===== config.mk =====
export PLATFORM = asap7
export DESIGN_NAME = sys_bus_bridge_flat
export DESIGN_NICKNAME = d
export VERILOG_FILES = /design/src/rtl/sys_bus_bridge_if.sv /design/src/rtl/sys_bus_bridge.sv /design/src/flat_wrapper.sv
export SDC_FILE = /design/constraint.sdc
export NUM_CORES = 1
export LEC_CHECK = 0
export BUFFER_PORTS_ARGS = -buffer_cell BUFx2_ASAP7_75t_R
export CAP_MARGIN = 40
export CORE_AREA = 0.5 0.5 23 23.2
export CORNER = BC
export CTS_CLUSTER_DIAMETER = 5
export CTS_CLUSTER_SIZE = 12
export DETAILED_ROUTE_END_ITERATION = 10
export DIE_AREA = 0 0 23.5 23.7
export HOLD_SLACK_MARGIN = 12.0
export PLACE_DENSITY = 0.59
export SLEW_MARGIN = 40
export SYNTH_ARGS = -nofsm -noshare
export SYNTH_HDL_FRONTEND = slang
export SYNTH_SLANG_ARGS = --single-unit

===== constraint.sdc =====
# times in ps, capacitances in fF
create_clock -name clk -period 461 [get_ports clk]
set_clock_uncertainty 10 [all_clocks]
set_input_delay 46.1 -clock clk [delete_from_list [all_inputs] [get_ports clk]]
set_output_delay 46.1 -clock clk [all_outputs]
set_load 0.5 [all_outputs]

===== src/rtl/sys_bus_bridge_if.sv =====
// sys_bus_bridge_if: CPU-side and device-side signals of the system bus bridge
interface sys_bus_bridge_if;
  logic         cpu_req;
  logic         cpu_we;
  logic         cpu_abort;
  logic [31:0]  cpu_addr;
  logic [31:0]  cpu_wdata;
  logic [3:0]   cpu_be;
  logic [31:0]  cpu_rdata;
  logic         cpu_stall;
  logic         cpu_err;
  logic [6:0]   dev_sel;
  logic         dev_we;
  logic [31:0]  dev_addr;
  logic [31:0]  dev_wdata;
  logic [3:0]   dev_be;
  logic [223:0] dev_rdata;
  logic [6:0]   dev_ack;
  modport master (
    output cpu_req, cpu_we, cpu_abort, cpu_addr, cpu_wdata, cpu_be, dev_rdata, dev_ack,
    input  cpu_rdata, cpu_stall, cpu_err, dev_sel, dev_we, dev_addr, dev_wdata, dev_be
  );
  modport slave (
    input  cpu_req, cpu_we, cpu_abort, cpu_addr, cpu_wdata, cpu_be, dev_rdata, dev_ack,
    output cpu_rdata, cpu_stall, cpu_err, dev_sel, dev_we, dev_addr, dev_wdata, dev_be
  );
endinterface


===== src/rtl/sys_bus_bridge.sv =====
// sys_bus_bridge: decodes CPU data accesses onto the device bus, stalling with timeout for handshake devices
module sys_bus_bridge #(
  parameter logic [31:0] DM_BEGIN      = 32'h0000_0000,
  parameter logic [31:0] DM_END        = 32'h0000_2FFF,
  parameter logic [31:0] TIMER_BEGIN   = 32'h0000_7F00,
  parameter logic [31:0] UART_BEGIN    = 32'h0000_7F10,
  parameter logic [31:0] SWITCH_BEGIN  = 32'h0000_7F2C,
  parameter logic [31:0] LED_BEGIN     = 32'h0000_7F34,
  parameter logic [31:0] DISPLAY_BEGIN = 32'h0000_7F38,
  parameter logic [31:0] KEY_BEGIN     = 32'h0000_7F40,
  parameter logic [6:0]  SLOW_MASK     = 7'b0000100,
  parameter int          TIMEOUT       = 16
) (
  input logic clk,
  input logic reset,
  sys_bus_bridge_if.slave bus
);
  localparam int CW = $clog2(TIMEOUT + 1);
  typedef enum logic [1:0] {IDLE, WAIT, DONE} state_t;
  state_t state_q, state_d;
  logic [31:0] addr_q, addr_d, wdata_q, wdata_d, rdata_q, rdata_d;
  logic [3:0] be_q, be_d;
  logic we_q, we_d, err_q, err_d;
  logic [6:0] sel_q, sel_d, hit;
  logic [CW-1:0] cnt_q, cnt_d;
  logic [31:0] hit_rdata, sel_rdata;
  logic active, fast, slow, ack;
  // Unsigned offset compare covers both bounds at once and avoids a trivially-true check against a zero base
  function automatic logic in_win(input logic [31:0] a, input logic [31:0] b, input logic [31:0] n);
    return (a - b) < n;
  endfunction
  assign hit = {
    in_win(bus.cpu_addr, KEY_BEGIN, 32'd4),
    in_win(bus.cpu_addr, DISPLAY_BEGIN, 32'd8),
    in_win(bus.cpu_addr, LED_BEGIN, 32'd4),
    in_win(bus.cpu_addr, SWITCH_BEGIN, 32'd8),
    in_win(bus.cpu_addr, UART_BEGIN, 32'd28),
    in_win(bus.cpu_addr, TIMER_BEGIN, 32'd12),
    in_win(bus.cpu_addr, DM_BEGIN, DM_END - DM_BEGIN + 32'd1)
  };
  assign active = bus.cpu_req & ~bus.cpu_abort;
  assign fast = |(hit & ~SLOW_MASK);
  assign slow = |(hit & SLOW_MASK);
  assign ack = |(bus.dev_ack & sel_q);
  // Read-data slices for the decoded device and for the latched slow device
  always_comb begin
    hit_rdata = '0;
    sel_rdata = '0;
    for (int i = 0; i < 7; i++) begin
      if (hit[i]) hit_rdata = bus.dev_rdata[32*i +: 32];
      if (sel_q[i]) sel_rdata = bus.dev_rdata[32*i +: 32];
    end
  end
  // State and latched slow transaction
  always_ff @(posedge clk or negedge reset) begin
    if (!reset) begin
      state_q <= IDLE;
      addr_q  <= '0;
      wdata_q <= '0;
      be_q    <= '0;
      we_q    <= 1'b0;
      sel_q   <= '0;
      cnt_q   <= '0;
      rdata_q <= '0;
      err_q   <= 1'b0;
    end else begin
      state_q <= state_d;
      addr_q  <= addr_d;
      wdata_q <= wdata_d;
      be_q    <= be_d;
      we_q    <= we_d;
      sel_q   <= sel_d;
      cnt_q   <= cnt_d;
      rdata_q <= rdata_d;
      err_q   <= err_d;
    end
  end
  // Next state and bus outputs; outputs stay quiet while reset is held
  always_comb begin
    state_d = state_q;
    addr_d = addr_q;
    wdata_d = wdata_q;
    be_d = be_q;
    we_d = we_q;
    sel_d = sel_q;
    cnt_d = cnt_q;
    rdata_d = rdata_q;
    err_d = err_q;
    bus.dev_sel = '0;
    bus.dev_we = 1'b0;
    bus.dev_addr = bus.cpu_addr;
    bus.dev_wdata = bus.cpu_wdata;
    bus.dev_be = bus.cpu_be;
    bus.cpu_rdata = '0;
    bus.cpu_stall = 1'b0;
    bus.cpu_err = 1'b0;
    if (reset) begin
      unique case (state_q)
        IDLE: if (active) begin
          if (fast) begin
            bus.dev_sel = hit;
            bus.dev_we = bus.cpu_we;
            bus.cpu_rdata = hit_rdata;
          end else if (slow) begin
            addr_d = bus.cpu_addr;
            wdata_d = bus.cpu_wdata;
            be_d = bus.cpu_be;
            we_d = bus.cpu_we;
            sel_d = hit;
            cnt_d = '0;
            err_d = 1'b0;
            bus.cpu_stall = 1'b1;
            state_d = WAIT;
          end else begin
            bus.cpu_err = 1'b1;
          end
        end
        WAIT: begin
          bus.dev_sel = sel_q;
          bus.dev_we = we_q;
          bus.dev_addr = addr_q;
          bus.dev_wdata = wdata_q;
          bus.dev_be = be_q;
          bus.cpu_stall = 1'b1;
          cnt_d = cnt_q + CW'(1);
          if (ack) begin
            rdata_d = sel_rdata;
            state_d = DONE;
          end else if (cnt_q == CW'(TIMEOUT - 1)) begin
            rdata_d = '0;
            err_d = 1'b1;
            state_d = DONE;
          end
        end
        DONE: begin
          bus.cpu_rdata = rdata_q;
          bus.cpu_err = err_q;
          err_d = 1'b0;
          state_d = IDLE;
        end
        default: state_d = IDLE;
      endcase
    end
  end
endmodule


===== src/flat_wrapper.sv =====
// flat-port wrapper written by rule: the top's interface ports become plain ports
module sys_bus_bridge_flat 
#(
  parameter logic [31:0] DM_BEGIN      = 32'h0000_0000,
  parameter logic [31:0] DM_END        = 32'h0000_2FFF,
  parameter logic [31:0] TIMER_BEGIN   = 32'h0000_7F00,
  parameter logic [31:0] UART_BEGIN    = 32'h0000_7F10,
  parameter logic [31:0] SWITCH_BEGIN  = 32'h0000_7F2C,
  parameter logic [31:0] LED_BEGIN     = 32'h0000_7F34,
  parameter logic [31:0] DISPLAY_BEGIN = 32'h0000_7F38,
  parameter logic [31:0] KEY_BEGIN     = 32'h0000_7F40,
  parameter logic [6:0]  SLOW_MASK     = 7'b0000100,
  parameter int          TIMEOUT       = 16
)
  (clk, reset, bus_cpu_req, bus_cpu_we, bus_cpu_abort, bus_cpu_addr, bus_cpu_wdata, bus_cpu_be, bus_dev_rdata, bus_dev_ack, bus_cpu_rdata, bus_cpu_stall, bus_cpu_err, bus_dev_sel, bus_dev_we, bus_dev_addr, bus_dev_wdata, bus_dev_be);
  sys_bus_bridge_if bus_i ();
  input logic clk;
  input logic reset;
  input wire logic [$bits(bus_i.cpu_req)-1:0] bus_cpu_req;
  input wire logic [$bits(bus_i.cpu_we)-1:0] bus_cpu_we;
  input wire logic [$bits(bus_i.cpu_abort)-1:0] bus_cpu_abort;
  input wire logic [$bits(bus_i.cpu_addr)-1:0] bus_cpu_addr;
  input wire logic [$bits(bus_i.cpu_wdata)-1:0] bus_cpu_wdata;
  input wire logic [$bits(bus_i.cpu_be)-1:0] bus_cpu_be;
  input wire logic [$bits(bus_i.dev_rdata)-1:0] bus_dev_rdata;
  input wire logic [$bits(bus_i.dev_ack)-1:0] bus_dev_ack;
  output wire logic [$bits(bus_i.cpu_rdata)-1:0] bus_cpu_rdata;
  output wire logic [$bits(bus_i.cpu_stall)-1:0] bus_cpu_stall;
  output wire logic [$bits(bus_i.cpu_err)-1:0] bus_cpu_err;
  output wire logic [$bits(bus_i.dev_sel)-1:0] bus_dev_sel;
  output wire logic [$bits(bus_i.dev_we)-1:0] bus_dev_we;
  output wire logic [$bits(bus_i.dev_addr)-1:0] bus_dev_addr;
  output wire logic [$bits(bus_i.dev_wdata)-1:0] bus_dev_wdata;
  output wire logic [$bits(bus_i.dev_be)-1:0] bus_dev_be;
  assign bus_i.cpu_req = bus_cpu_req;
  assign bus_i.cpu_we = bus_cpu_we;
  assign bus_i.cpu_abort = bus_cpu_abort;
  assign bus_i.cpu_addr = bus_cpu_addr;
  assign bus_i.cpu_wdata = bus_cpu_wdata;
  assign bus_i.cpu_be = bus_cpu_be;
  assign bus_i.dev_rdata = bus_dev_rdata;
  assign bus_i.dev_ack = bus_dev_ack;
  assign bus_cpu_rdata = bus_i.cpu_rdata;
  assign bus_cpu_stall = bus_i.cpu_stall;
  assign bus_cpu_err = bus_i.cpu_err;
  assign bus_dev_sel = bus_i.dev_sel;
  assign bus_dev_we = bus_i.dev_we;
  assign bus_dev_addr = bus_i.dev_addr;
  assign bus_dev_wdata = bus_i.dev_wdata;
  assign bus_dev_be = bus_i.dev_be;
  sys_bus_bridge #(.DM_BEGIN(DM_BEGIN), .DM_END(DM_END), .TIMER_BEGIN(TIMER_BEGIN), .UART_BEGIN(UART_BEGIN), .SWITCH_BEGIN(SWITCH_BEGIN), .LED_BEGIN(LED_BEGIN), .DISPLAY_BEGIN(DISPLAY_BEGIN), .KEY_BEGIN(KEY_BEGIN), .SLOW_MASK(SLOW_MASK), .TIMEOUT(TIMEOUT)) u_core (.clk(clk), .reset(reset), .bus(bus_i));
endmodule

Word-level counts from Yosys, hierarchy flattened:

Index checks and enable logic that the tools add are counted.

* order comparisons: 7
* bitwise operators: 4
* mux-type cells: 60
* reductions and logical operators: 11
* $add $sub $neg: 7
* equality and inequality tests: 9

Operators with widths (number)
* 32-bit two-way mux: 23
* 32-bit by 15-bit subtractor with 32-bit output (second input constant): 6
* 32-bit by 4-bit < comparator with 1-bit output (second input constant): 3
* 32-bit by 3-bit < comparator with 1-bit output (second input constant): 2
* 32-bit case mux with 2 select lines: 1
* 32-bit by 14-bit < comparator with 1-bit output (second input constant): 1
* 32-bit by 5-bit < comparator with 1-bit output (second input constant): 1
* 7-bit two-way mux: 3
* 1-bit two-way mux: 16
* 5-bit two-way mux: 3
* 5-bit AND reduction: 3
* 7-bit case mux with 2 select lines: 1
* 2-bit two-way mux: 5
* 5-bit case mux with 2 select lines: 1
* 4-bit two-way mux: 2
* 7-bit bitwise AND: 1
* 7-bit AND reduction: 1
* 7-bit OR reduction: 1
* 2-bit by 1-bit != test with 1-bit output (second input constant): 3
* 1-bit case mux with 2 select lines: 3
* 6-bit OR reduction: 1
* 5-bit by 1-bit adder with 5-bit output (second input constant): 1
* 5-bit by 4-bit equality test with 1-bit output (second input constant): 1
* 2-bit != test (second input constant): 2
* 11 further kinds: 13

* register bits: 116
* input bits: 304
* logic and storage cells: 107
* output and inout bits: 110

Logic depth before layout (Yosys ltp):

Gate-level depths: netlist of run 1.

* word-level depth: 12
* gate-level depth with buffers: 15
* depth with buffers taken out: 10

Worst setup path before layout of run 1:

OpenSTA, ideal clock, no wires.

* path kind: input -> output
* start: input bus_cpu_addr[21]
* end: output bus_cpu_rdata[30]
* arrival: 340.8 ps
* data required time: 404.9 ps
* cell stages on the path: 12
* path slack: 64.1 ps
* buffers on the path: 2
* cells stage by stage: BUFx2 OR4x1 OR3x1 AO21x1 XOR2x2 AND5x1 AND4x1 BUFx2 AO222x2 OA211x2 OA211x2 OA21x2

* word-level cells in the longest chain between the ends: 12
* elaborated cells on any way between the ends: 25
* classes of those cells: add/sub: 6; order compare: 7; mux: 11; reduce/logical: 1

RTL lines
* start, declared: line flat_wrapper.sv:22 `input wire logic [$bits(bus_i.cpu_addr)-1:0] bus_cpu_addr;`
* 32-bit by 15-bit subtractor with 32-bit output / 32-bit by 14-bit < comparator with 1-bit output (equally long branches): line sys_bus_bridge.sv:30 `return (a - b) < n;`
* 32-bit by 4-bit < comparator with 1-bit output / 32-bit two-way mux (equally long branches): line sys_bus_bridge.sv:30, sys_bus_bridge.sv:50
* 32-bit two-way mux (6 in a row): line sys_bus_bridge.sv:50 `if (hit[i]) hit_rdata = bus.dev_rdata[32*i +: 32];`
* 32-bit two-way mux *: line sys_bus_bridge.sv:100 `if (fast) begin`
* 32-bit two-way mux *: line sys_bus_bridge.sv:99 `IDLE: if (active) begin`
* 32-bit case mux with 2 select lines *: line sys_bus_bridge.sv:98 `unique case (state_q)`
* 32-bit two-way mux *: line sys_bus_bridge.sv:97 `if (reset) begin`
* end, declared: line flat_wrapper.sv:27 `output wire logic [$bits(bus_i.cpu_rdata)-1:0] bus_cpu_rdata;`

Every way passes the cells marked *; elsewhere a longest branch is shown, timed or not.

Final worst setup path of run 1:

* start: input bus_cpu_addr[4]
* end: output bus_cpu_rdata[5]

Same word-level chain as after synthesis.

==> flow_summary.json, run 1 <==
{
  "status": "finished, final reports clean",
  "worstSkewPairLatency_ps": 61,
  "clockBufferDepth": 2,
  "row_count": 83,
  "yosysSeqAreaShare_pct": 25.2,
  "synth_cell_types": 39,
  "slew-limit-headroom_pct": 48.0,
  "synth.ff_latch_count": 116,
  "overall_routing_resource_usage_pct": 13.5,
  "postSynthCellCount": 1476,
  "setup_ws_ps": 16.2,
  "floorplan.die.height_um": 23.7,
  "port_buffers": 413,
  "htree_num_levels": 4,
  "fillerInstances": 2631,
  "vias_per_cell": 8.14,
  "antenna-diode-count": 0,
  "drv.max_cap_violation_count": 0,
  "maxClockFrequency_ghz": 2.25,
  "yosys.area.top_type_share_pct": 25.2,
  "fin_tns_setup_ps": 0,
  "asyncSetResetFlopFracSynth_pct": 100,
  "drive_gt1_share_pct": 47.3,
  "timing.hold.worst.start": "bus_cpu_wdata[10]",
  "tritoncts_num_sinks": 116,
  "timing.final.setup_violations": 0,
  "synthMostInstantiatedCell": "NOR2x1_ASAP7_75t_R",
  "final_design_area_no_fill_um2": 229,
  "finalCriticalPeriod_ps": 445,
  "critical_path_peak_fanout": 23,
  "synth_warnings": 1,
  "worst_hold_path.endpoint": "u_core.wdata_q[10]",
  "critical_path.endpoint_type": "output pin",
  "detail_routed_net_length_per_standard_cell_um": 2.83,
  "routed_wirelength_um": 6430,
  "final_max_slew_viol_count": 0,
  "yosys.area_share.adder_pct": 0,
  "grt.overflow.total": 0,
  "finalNetCount": 2400,
  "rsz0062_at_grt": "false",
  "synth-simple-area-share_pct": 29.1,
  "syn_avg_cell_area_um2": 0.118,
  "tightestPinTransition_ps": 166,
  "ff2ff_setup_slack_ps": 158,
  "worst-r2r-cell-count": 8,
  "area_growth_pct": 31.3,
  "reg2reg_to": "u_core.rdata_q[12]",
  "preCtsSetupSlack_ps": 22.4,
  "netlist.top_cell.by_area": "DFFASRHQNx1_ASAP7_75t_R",
  "critical_path_arrival_ps": 389,
  "worst_hold_path_type": "in -> reg",
  "synth-compound-area-share_pct": 35.1,
  "detailroute.via_count": 18500,
  "core_region_area_um2": 502,
  "yosys-top-cells-area": "DFFASRHQNx1_ASAP7_75t_R 25%, NOR2x1_ASAP7_75t_R 9.2%, AO21x1_ASAP7_75t_R 8.8%",
  "drt_iter0_drc": 603,
  "x_dimension_of_the_die_um": 23.5,
  "cts_tree": "done",
  "detailed_place_hpwl_um": 4690,
  "worstPathRequired_ps": 405,
  "numCtsBuffers": 17,
  "ctsResizeCount": 0,
  "reg2reg_from": "u_core.sel_q[1]",
  "placed_cell_area_um2": 210,
  "cts.root.buffer_cell": "BUFx8_ASAP7_75t_R",
  "power.leakage_uw": 0.146,
  "powerDensity_nw_per_um2": 4970,
  "die_footprint_um2": 557,
  "whs_path_depth": 4,
  "antenna_left": 0,
  "timing_worst_setup_path_type": "in -> out",
  "initial_utilization_pct": 34.7,
  "syn_area_um2": 174,
  "via_count_of_the_first_global_routing_pass": 16900,
  "synthTopCellsByCount": "183 x NOR2x1_ASAP7_75t_R, 176 x AO21x1_ASAP7_75t_R, 136 x BUFx2_ASAP7_75t_R",
  "hold_viol": 0,
  "ir_drop_mv": 2.73,
  "grt_start_max_net_pins": 86,
  "i_o_pin_count": 414,
  "grt_pass1_wl_um": 9440,
  "synth_comb_area_leader": "compound AO/OA/AOI/OAI gates",
  "fin_crit_sh_pct": 96.5,
  "routabilityCongestion": 0.601,
  "cts.reportedPaths.clkPinSlew_ps": 10,
  "dr.pass1.iters": 4,
  "yosys.area_share.xor_xnor_pct": 1.75,
  "route.detailed.drc": 0,
  "crit_path_start_kind": "primary input",
  "postSynth.topFlopCell": "DFFASRHQNx1_ASAP7_75t_R"
}
-- through the flow --
step           std cells  power (µW)  hold WS [ps]  utilization (%)
6_report            2275        1140          14.4             45.6
5_1_grt             2275        1170          12.0             45.6
4_1_cts             2267        1140          13.1             45.5
3_5_place_dp        2090         510          28.7             41.8
3_3_place_gp        2090         510          28.6             41.8
2_1_floorplan       1591         401          19.2                -
-- worst max path at each step --
stage	from	endpoint	slack, ps	cells past startpoint
after floorplan	bus_cpu_addr[21]	bus_cpu_rdata[30]	64	12
after global routing	bus_cpu_addr[4]	bus_cpu_rdata[5]	6	15
final	bus_cpu_addr[4]	bus_cpu_rdata[5]	16	15
after global placement	bus_cpu_addr[11]	bus_cpu_rdata[5]	24	13
after CTS	bus_cpu_addr[4]	bus_cpu_rdata[5]	18	15
after detailed placement	bus_cpu_addr[11]	bus_cpu_rdata[5]	22	13
-- placed cells by master (no fill, tap or decap), types with 3 or more instances in the layout --
| cell | instances |
|---|---|
| BUFx16f_ASAP7_75t_R | 16 |
| INVx1_ASAP7_75t_R | 83 |
| OA21x2_ASAP7_75t_R | 27 |
| NOR3x1_ASAP7_75t_R | 4 |
| AOI211x1_ASAP7_75t_R | 4 |
| OR5x1_ASAP7_75t_R | 12 |
| BUFx3_ASAP7_75t_R | 64 |
| NOR2x1_ASAP7_75t_R | 183 |
| OR4x1_ASAP7_75t_R | 14 |
| DFFASRHQNx1_ASAP7_75t_R | 116 |
| AO221x1_ASAP7_75t_R | 96 |
| AO22x1_ASAP7_75t_R | 26 |
| XOR2x2_ASAP7_75t_R | 5 |
| AND2x2_ASAP7_75t_R | 85 |
| AND3x1_ASAP7_75t_R | 13 |
| OR3x1_ASAP7_75t_R | 104 |
| OAI22x1_ASAP7_75t_R | 3 |
| NAND2x1_ASAP7_75t_R | 34 |
| XNOR2x2_ASAP7_75t_R | 14 |
| AOI21x1_ASAP7_75t_R | 19 |
| INVx5_ASAP7_75t_R | 6 |
| AND5x1_ASAP7_75t_R | 10 |
| OA211x2_ASAP7_75t_R | 101 |
| AO32x1_ASAP7_75t_R | 55 |
| AND4x1_ASAP7_75t_R | 17 |
| BUFx6f_ASAP7_75t_R | 11 |
| TIEHIx1_ASAP7_75t_R | 116 |
| OR2x2_ASAP7_75t_R | 82 |
| BUFx2_ASAP7_75t_R | 565 |
| AO21x1_ASAP7_75t_R | 176 |
| OAI21x1_ASAP7_75t_R | 24 |
-- timing repair --
item,in CTS,in global routing
hold buffers,145,8
setup buffers,0,0
hold endpoints to repair,109,8
-- layer usage --
layer | up-vias | GRT usage (%) | wire length [µm]
M7 | - | 0 | 0
M6 | 0 | 0 | 0
M5 | 0 | 3.80 | 289
M4 | 309 | 4.81 | 927
M3 | 1836 | 26.4 | 2980
M2 | 9801 | 31.0 | 2240
M1 | 6571 | - | -
-- critical path, stage by stage --
cell                 delay [ps]
BUFx2_ASAP7_75t_R            11
BUFx2_ASAP7_75t_R            22
OR4x1_ASAP7_75t_R            45
BUFx3_ASAP7_75t_R            24
NAND2x1_ASAP7_75t_R          13
XOR2x2_ASAP7_75t_R           28
AO21x1_ASAP7_75t_R           13
AND3x1_ASAP7_75t_R           19
AND4x1_ASAP7_75t_R           34
BUFx3_ASAP7_75t_R            34
AO221x1_ASAP7_75t_R          23
AO221x1_ASAP7_75t_R          22
AO221x1_ASAP7_75t_R          19
AO21x1_ASAP7_75t_R           13
BUFx2_ASAP7_75t_R            12
-- power by group --
| part | leakage, µW | internal (µW) | switching, µW |
|---|---|---|---|
| registers | 0.0140 | 288 | 0.206 |
| clock network | 0.00684 | 378 | 231 |
| logic | 0.125 | 129 | 113 |
| total | 0.146 | 795 | 344 |
-- cell families (layout without fill, tap and decap cells) --
kind of cell,Yosys count,after routing
compound gates,539,539
xor+xnor,19,19
buf+inv,237,755
flops,116,116
other cells,1,116
simple gates,564,564
-- sequential cells by signal, summed over array words and instances (netlist names), 2 cells and up --
register,count
u_core.be_q,4
u_core.cnt_q,5
u_core.sel_q,7
u_core.wdata_q,32
u_core.addr_q,32
u_core.state_q,2
u_core.rdata_q,32
-- final cells by class --
cell class / instances / area, µm² / share of cell area, %
Multi-Input combinational cell: 1122 / 115 / 50.3
Tap cell: 166 / 4.84 / 2.11
Timing Repair Buffer: 640 / 48.4 / 21.1
Sequential cell: 116 / 44.0 / 19.2
Clock inverter: 13 / 2.20 / 0.961
Inverter: 83 / 3.63 / 1.58
Clock buffer: 19 / 5.72 / 2.49
Tie cell: 116 / 5.07 / 2.21
(Power assumes the default switching activity.)
==> inputs of run 2 (changes only) <==
--- a/config.mk
+++ b/config.mk
@@ -7,12 +7,12 @@
 export LEC_CHECK = 0
 export BUFFER_PORTS_ARGS = -buffer_cell BUFx2_ASAP7_75t_R
 export CAP_MARGIN = 40
-export CORE_AREA = 0.5 0.5 23 23.2
+export CORE_AREA = 1 1 23.5 23.7
 export CORNER = BC
 export CTS_CLUSTER_DIAMETER = 5
 export CTS_CLUSTER_SIZE = 12
 export DETAILED_ROUTE_END_ITERATION = 10
-export DIE_AREA = 0 0 23.5 23.7
+export DIE_AREA = 0 0 24.5 24.7
 export HOLD_SLACK_MARGIN = 12.0
 export PLACE_DENSITY = 0.59
 export SLEW_MARGIN = 40
==> constraint.sdc (replaced) <==
# times in ps, capacitances in fF
create_clock -name clk -period 461 [get_ports clk]
set_clock_uncertainty 10 [all_clocks]
set_input_delay 115.25 -clock clk [delete_from_list [all_inputs] [get_ports clk]]
set_output_delay 115.25 -clock clk [all_outputs]
set_load 0.5 [all_outputs]
==> run 2 against run 1 <==
Compared with the run above: worst hold slack improved by 15 ps; sequential power barely moved; wire length rose by 6.3%; core utilization rose by 1.0 points; the run now ends with negative setup slack unresolved; critical endpoint is now bus_cpu_rdata[16]; first-iteration DRC count fell by 7.1%; power fell by 2.1%; setup slack got worse by 110 ps; global-route usage fell by 0.38 points.
==> flow_summary.json, run 2 (synthesized netlist as in run 1, its figures left out) <==
{
  "status": "finished with violations",
  "violations": "negative setup slack",
  "routed_wirelength_um": 6840,
  "grt_start_max_net_pins": 86,
  "detailroute.via_count": 18600,
  "row_count": 83,
  "hold_viol": 0,
  "grt.overflow.total": 0,
  "x_dimension_of_the_die_um": 24.5,
  "wl_m4_um": 1030,
  "dr.pass1.iters": 5,
  "path_common_cell": "BUFx6f_ASAP7_75t_R",
  "vias_per_cell": 8.22,
  "port_buffers": 413,
  "setup_ws_ps": -91.8,
  "worstPathRequired_ps": 336,
  "postLayoutCoreUtil_pct": 46.7,
  "fillerInstances": 2764,
  "ir_drop_mv": 2.80,
  "critical_path_arrival_ps": 428,
  "grt_pass1_wl_um": 9750,
  "overall_routing_resource_usage_pct": 13.1,
  "clockBufferDepth": 2,
  "die_footprint_um2": 605,
  "fin_tns_setup_ps": -3247,
  "cts.reportedPaths.clkPinSlew_ps": 10,
  "maxClockFrequency_ghz": 1.81,
  "routabilityCongestion": 0.622,
  "detailed_place_hpwl_um": 5170,
  "initial_utilization_pct": 34.7,
  "critical-path-max-stage-delay_ps": 40,
  "power_uw": 1120,
  "i_o_pin_count": 414,
  "timing.final.setup_violations": 40,
  "tritoncts_num_sinks": 116,
  "core_region_area_um2": 503,
  "finalCriticalPeriod_ps": 553,
  "drt_iter0_drc": 560,
  "tightestPinTransition_ps": 120,
  "powerDensity_nw_per_um2": 4750,
  "slew-limit-headroom_pct": 62.5,
  "drive_gt1_share_pct": 47.9,
  "cts.root.buffer_cell": "BUFx8_ASAP7_75t_R",
  "route.m3.wl_um": 3130,
  "final_common_cell": "BUFx2_ASAP7_75t_R",
  "layout.cells.most_common_list": "371 x BUFx2_ASAP7_75t_R, 191 x BUFx3_ASAP7_75t_R, 183 x NOR2x1_ASAP7_75t_R",
  "numCtsBuffers": 17,
  "antenna_left": 0,
  "finalNetCount": 2385,
  "rsz0062_at_grt": "true",
  "cell_by_cell_listing_of_the_critical_path": "BUFx12f > AND5x2 > BUFx6f > AND4x2 > OR2x2 > XNOR2x2 > OR5x1 > NOR2x1 > AO21x1 > OR3x2 > BUFx6f > OA211x2 > AO22x2 > BUFx3",
  "route.detailed.drc": 0,
  "m2_length_um": 2280,
  "antenna-diode-count": 0,
  "detail_routed_net_length_per_standard_cell_um": 3.03,
  "floorplan.die.height_um": 24.7,
  "power.leakage_uw": 0.159,
  "drv.max_cap_violation_count": 0,
  "timing_worst_setup_path_type": "in -> out",
  "fin_crit_sh_pct": 120,
  "crit_path_start_kind": "primary input",
  "htree_num_levels": 4,
  "via_count_of_the_first_global_routing_pass": 16500,
  "reg_top3": "u_core.addr_q x32, u_core.rdata_q x32, u_core.wdata_q x32",
  "worst_hold_path_type": "reg -> reg",
  "area_growth_pct": 34.6,
  "critical_path.endpoint_type": "output pin",
  "critical_path_peak_fanout": 8,
  "final_max_slew_viol_count": 0,
  "cts_tree": "done",
  "cp_slowest_cell": "OR3x2_ASAP7_75t_R",
  "worstSkewPairLatency_ps": 65
}
-- run 2: worst paths after layout --
check / startpoint / endpoint / slack (ps) / cells past startpoint
min: u_core.addr_q[14] / u_core.addr_q[14] / 29 / 1
min reg2reg: u_core.addr_q[14] / u_core.addr_q[14] / 29 / 1
max: bus_cpu_addr[8] / bus_cpu_rdata[16] / -92 / 14
max reg2reg: u_core.sel_q[3] / u_core.rdata_q[13] / 137 / 8
min in group asynchronous: reset / u_core.sel_q[1] / 41 / 1
max in group asynchronous: reset / u_core.addr_q[18] / 306 / 3
-- run 2: routing by layer --
metal  up-vias  track usage [%]  part of all wire (%)
M7           -                0                     0
M6           0                0                 0.058
M5          10             5.05                   5.9
M4         382             5.31                    15
M3        1830             25.1                    46
M2        9805             29.1                    33
M1        6541                -                     -
-- run 2: cell type report --
type,count,area (µm²),area share [%]
Clock inverter,13,1.81,0.770
Tap cell,166,4.84,2.06
Sequential cell,116,44.0,18.7
Inverter,83,3.63,1.55
Clock buffer,19,5.55,2.37
Timing Repair Buffer,624,53.2,22.6
Tie cell,116,5.07,2.16
Multi-Input combinational cell,1123,117,49.7
-- run 2: through the flow --
stage | setup WS [ps] | area [µm²] | hold slack (ps) | instances
6_report | -91.8 | 235 | 29.1 | 2260
5_1_grt | -95.8 | 235 | 30.0 | 2260
4_1_cts | -88.4 | 231 | 28.8 | 2239
3_5_place_dp | -94.5 | 221 | 28.5 | 2191
3_3_place_gp | -93.0 | 221 | 28.4 | 2191
2_1_floorplan | -60.4 | 181 | 27.5 | 1591
-- run 2: what timing repair did --
item	in CTS	in global routing
cloned	5	4
hold buffers	0	0
pin swaps	27	27
setup buffers	13	16
resized for setup	57	58
endpoints found under the hold margin	0	0
setup endpoints to repair	40	40
-- run 2: critical path: cells and delay by family --
kind            cells  cell delay [ps]
compound gates      3               63
simple gates        6              162
xor+xnor            1               20
buf+inv             4               59
-- run 2: where the power goes --
group          switching [µW]  internal (µW)  total [µW]  leakage [µW]
combinational             111            129         240         0.139
sequential              0.230            288         288        0.0140
clock                     220            367         588       0.00647
==> inputs of run 3 (changes only) <==
--- a/config.mk
+++ b/config.mk
@@ -5,6 +5,7 @@
 export SDC_FILE = /design/constraint.sdc
 export NUM_CORES = 1
 export LEC_CHECK = 0
+export ABC_CLOCK_PERIOD_IN_PS = 461
 export BUFFER_PORTS_ARGS = -buffer_cell BUFx2_ASAP7_75t_R
 export CAP_MARGIN = 40
 export CORE_AREA = 1 1 23.5 23.7
@@ -15,6 +16,7 @@
 export DIE_AREA = 0 0 24.5 24.7
 export HOLD_SLACK_MARGIN = 12.0
 export PLACE_DENSITY = 0.59
+export RECOVER_POWER = 100
 export SLEW_MARGIN = 40
 export SYNTH_ARGS = -nofsm -noshare
 export SYNTH_HDL_FRONTEND = slang
==> run 3 against run 2 <==
Compared with the run above: the run still ends with negative setup slack unresolved; core utilization down 0.23 points; via count down 0.31%; fmax about the same; die area unchanged; setup slack worse by 0.37 ps; final cell count unchanged; global-route usage unchanged; wire length up 0.12%; sequential cell count unchanged; first-iteration DRC count up 3.4%; clock power about the same; sequential share of layout area up 0.091 points; critical endpoint unchanged.
==> flow_summary.json, run 3 (synthesized netlist as in run 1, its figures left out) <==
{
  "status": "finished with violations",
  "violations": "negative setup slack",
  "grt_start_max_net_pins": 86,
  "placed_cell_area_um2": 221,
  "final_common_cell": "BUFx2_ASAP7_75t_R",
  "overall_routing_resource_usage_pct": 13.1,
  "cts.root.buffer_cell": "BUFx8_ASAP7_75t_R",
  "drv.max_cap_violation_count": 0,
  "crit_path_start_kind": "primary input",
  "gr-usage-m3_pct": 25.1,
  "finalNetCount": 2385,
  "reg_top3": "u_core.addr_q x32, u_core.rdata_q x32, u_core.wdata_q x32",
  "initial_utilization_pct": 34.7,
  "tightestPinTransition_ps": 204,
  "grtUsagem2_pct": 29.1,
  "fin_crit_sh_pct": 120,
  "layout.cells.most_common_list": "395 x BUFx2_ASAP7_75t_R, 183 x NOR2x1_ASAP7_75t_R, 176 x AO21x1_ASAP7_75t_R",
  "area_growth_pct": 33.9,
  "slew-limit-headroom_pct": 36.2,
  "row_count": 83,
  "tritoncts_num_sinks": 116,
  "antenna_left": 0,
  "cts.hold.buffers_added": 0,
  "final_max_slew_viol_count": 0,
  "dr.pass1.iters": 4,
  "grt.overflow.total": 0,
  "drt_iter0_drc": 579,
  "i_o_pin_count": 414,
  "grt_use_m4_pct": 5.31,
  "grt.busiest_layer": "M2",
  "total_area_of_multi_input_combinational_cells_um2": 117,
  "grt_pass1_wl_um": 9750,
  "antenna-diode-count": 0,
  "detail_routed_net_length_per_standard_cell_um": 3.03,
  "ff2ff_setup_slack_ps": 105,
  "clockBufferDepth": 2,
  "powerDensity_nw_per_um2": 4770,
  "worstPathRequired_ps": 336,
  "routabilityCongestion": 0.622,
  "layout.cells.non_filler": 2260,
  "die_footprint_um2": 605,
  "core_region_area_um2": 503,
  "critical_path_arrival_ps": 428,
  "rsz0062_at_grt": "true",
  "place_inst": 2191,
  "maxClockFrequency_ghz": 1.81,
  "power.leakage_uw": 0.157,
  "detailroute.via_count": 18500,
  "via_count_of_the_first_global_routing_pass": 16500,
  "worst_hold_path_type": "reg -> reg",
  "drive_gt1_share_pct": 47.9,
  "fillerInstances": 2771,
  "route.detailed.drc": 0,
  "ir_drop_mv": 2.81,
  "critical_path.endpoint_type": "output pin",
  "vias_per_cell": 8.19,
  "htree_num_levels": 4,
  "critical_path_peak_fanout": 8,
  "x_dimension_of_the_die_um": 24.5,
  "timing.final.setup_violations": 40,
  "cts.reportedPaths.clkPinSlew_ps": 9,
  "routed_wirelength_um": 6850,
  "fin_tns_setup_ps": -3256,
  "detailed_place_hpwl_um": 5170,
  "preCtsSetupSlack_ps": -94.5,
  "setup_ws_ps": -92.2,
  "numCtsBuffers": 17,
  "register_area_um2": 44.0,
  "cts_tree": "done",
  "port_buffers": 413,
  "postLayoutCoreUtil_pct": 46.4,
  "worstSkewPairLatency_ps": 65,
  "floorplan.die.height_um": 24.7,
  "timing_worst_setup_path_type": "in -> out",
  "hold_viol": 0,
  "finalCriticalPeriod_ps": 553,
  "final_design_area_no_fill_um2": 234
}
[run 3: cell types whose count changed in the layout (fill, tap and decap cells not counted)]
cell,previous run,this run
BUFx4_ASAP7_75t_R,0,1
OR3x4_ASAP7_75t_R,1,0
BUFx3_ASAP7_75t_R,191,175
AND2x2_ASAP7_75t_R,83,84
BUFx16f_ASAP7_75t_R,17,16
BUFx2_ASAP7_75t_R,371,395
BUFx6f_ASAP7_75t_R,51,43
AND2x4_ASAP7_75t_R,5,4
OR3x1_ASAP7_75t_R,100,101
[run 3: worst paths after layout]
path	to	cells past startpoint	from
worst min register to register	u_core.addr_q[9]	1	u_core.addr_q[9]
min in group asynchronous	u_core.sel_q[1]	1	reset
worst min-delay path	u_core.addr_q[9]	1	u_core.addr_q[9]
worst max-delay path	bus_cpu_rdata[16]	14	bus_cpu_addr[8]
max in group asynchronous	u_core.addr_q[18]	3	reset
worst max register to register	u_core.rdata_q[13]	8	u_core.sel_q[3]
[run 3: power breakdown]
| group | switching [µW] | internal, µW |
|---|---|---|
| combinational | 110 | 128 |
| sequential | 0.232 | 289 |
| clock | 221 | 367 |
[run 3: repair_timing]
item | CTS | global route
gates cloned | 5 | 4
endpoints found under the setup margin | 40 | 40
pin swaps | 27 | 27
gates resized for setup | 57 | 58
setup buffers | 13 | 16
[run 3: area by class of cell]
type,count,share of cell area [%]
multi-input combinational,1123,49.9
timing repair buffer,624,22.3
sequential,116,18.8
clock buffer,19,2.38
tie,116,2.17
tap,166,2.07
inverter,83,1.55
clock inverter,13,0.774
[run 3: critical path: stages]
cell,delay (ps)
BUFx12f_ASAP7_75t_R,9
AND5x2_ASAP7_75t_R,34
BUFx6f_ASAP7_75t_R,15
AND4x2_ASAP7_75t_R,34
OR2x2_ASAP7_75t_R,22
XNOR2x2_ASAP7_75t_R,20
OR5x1_ASAP7_75t_R,20
NOR2x1_ASAP7_75t_R,12
AO21x1_ASAP7_75t_R,16
OR3x2_ASAP7_75t_R,40
BUFx6f_ASAP7_75t_R,22
OA211x2_ASAP7_75t_R,27
AO22x2_ASAP7_75t_R,20
BUFx3_ASAP7_75t_R,13
[run 3: per-stage QoR]
stage / power [µW] / hold slack (ps)
final: 1110 / 29.1
after global routing: 1150 / 30.0
after CTS: 1120 / 28.8
after detailed placement: 525 / 28.5
after global placement: 525 / 28.4
after floorplan: 403 / 27.5
[run 3: routing by layer]
layer	part of all wire, %	vias to the layer above	routed length, µm
M1	-	6541	-
M6	0.044	0	3
M3	46	1798	3140
M2	34	9794	2300
M7	0	-	0
M5	5.8	6	399
M4	15	371	1000
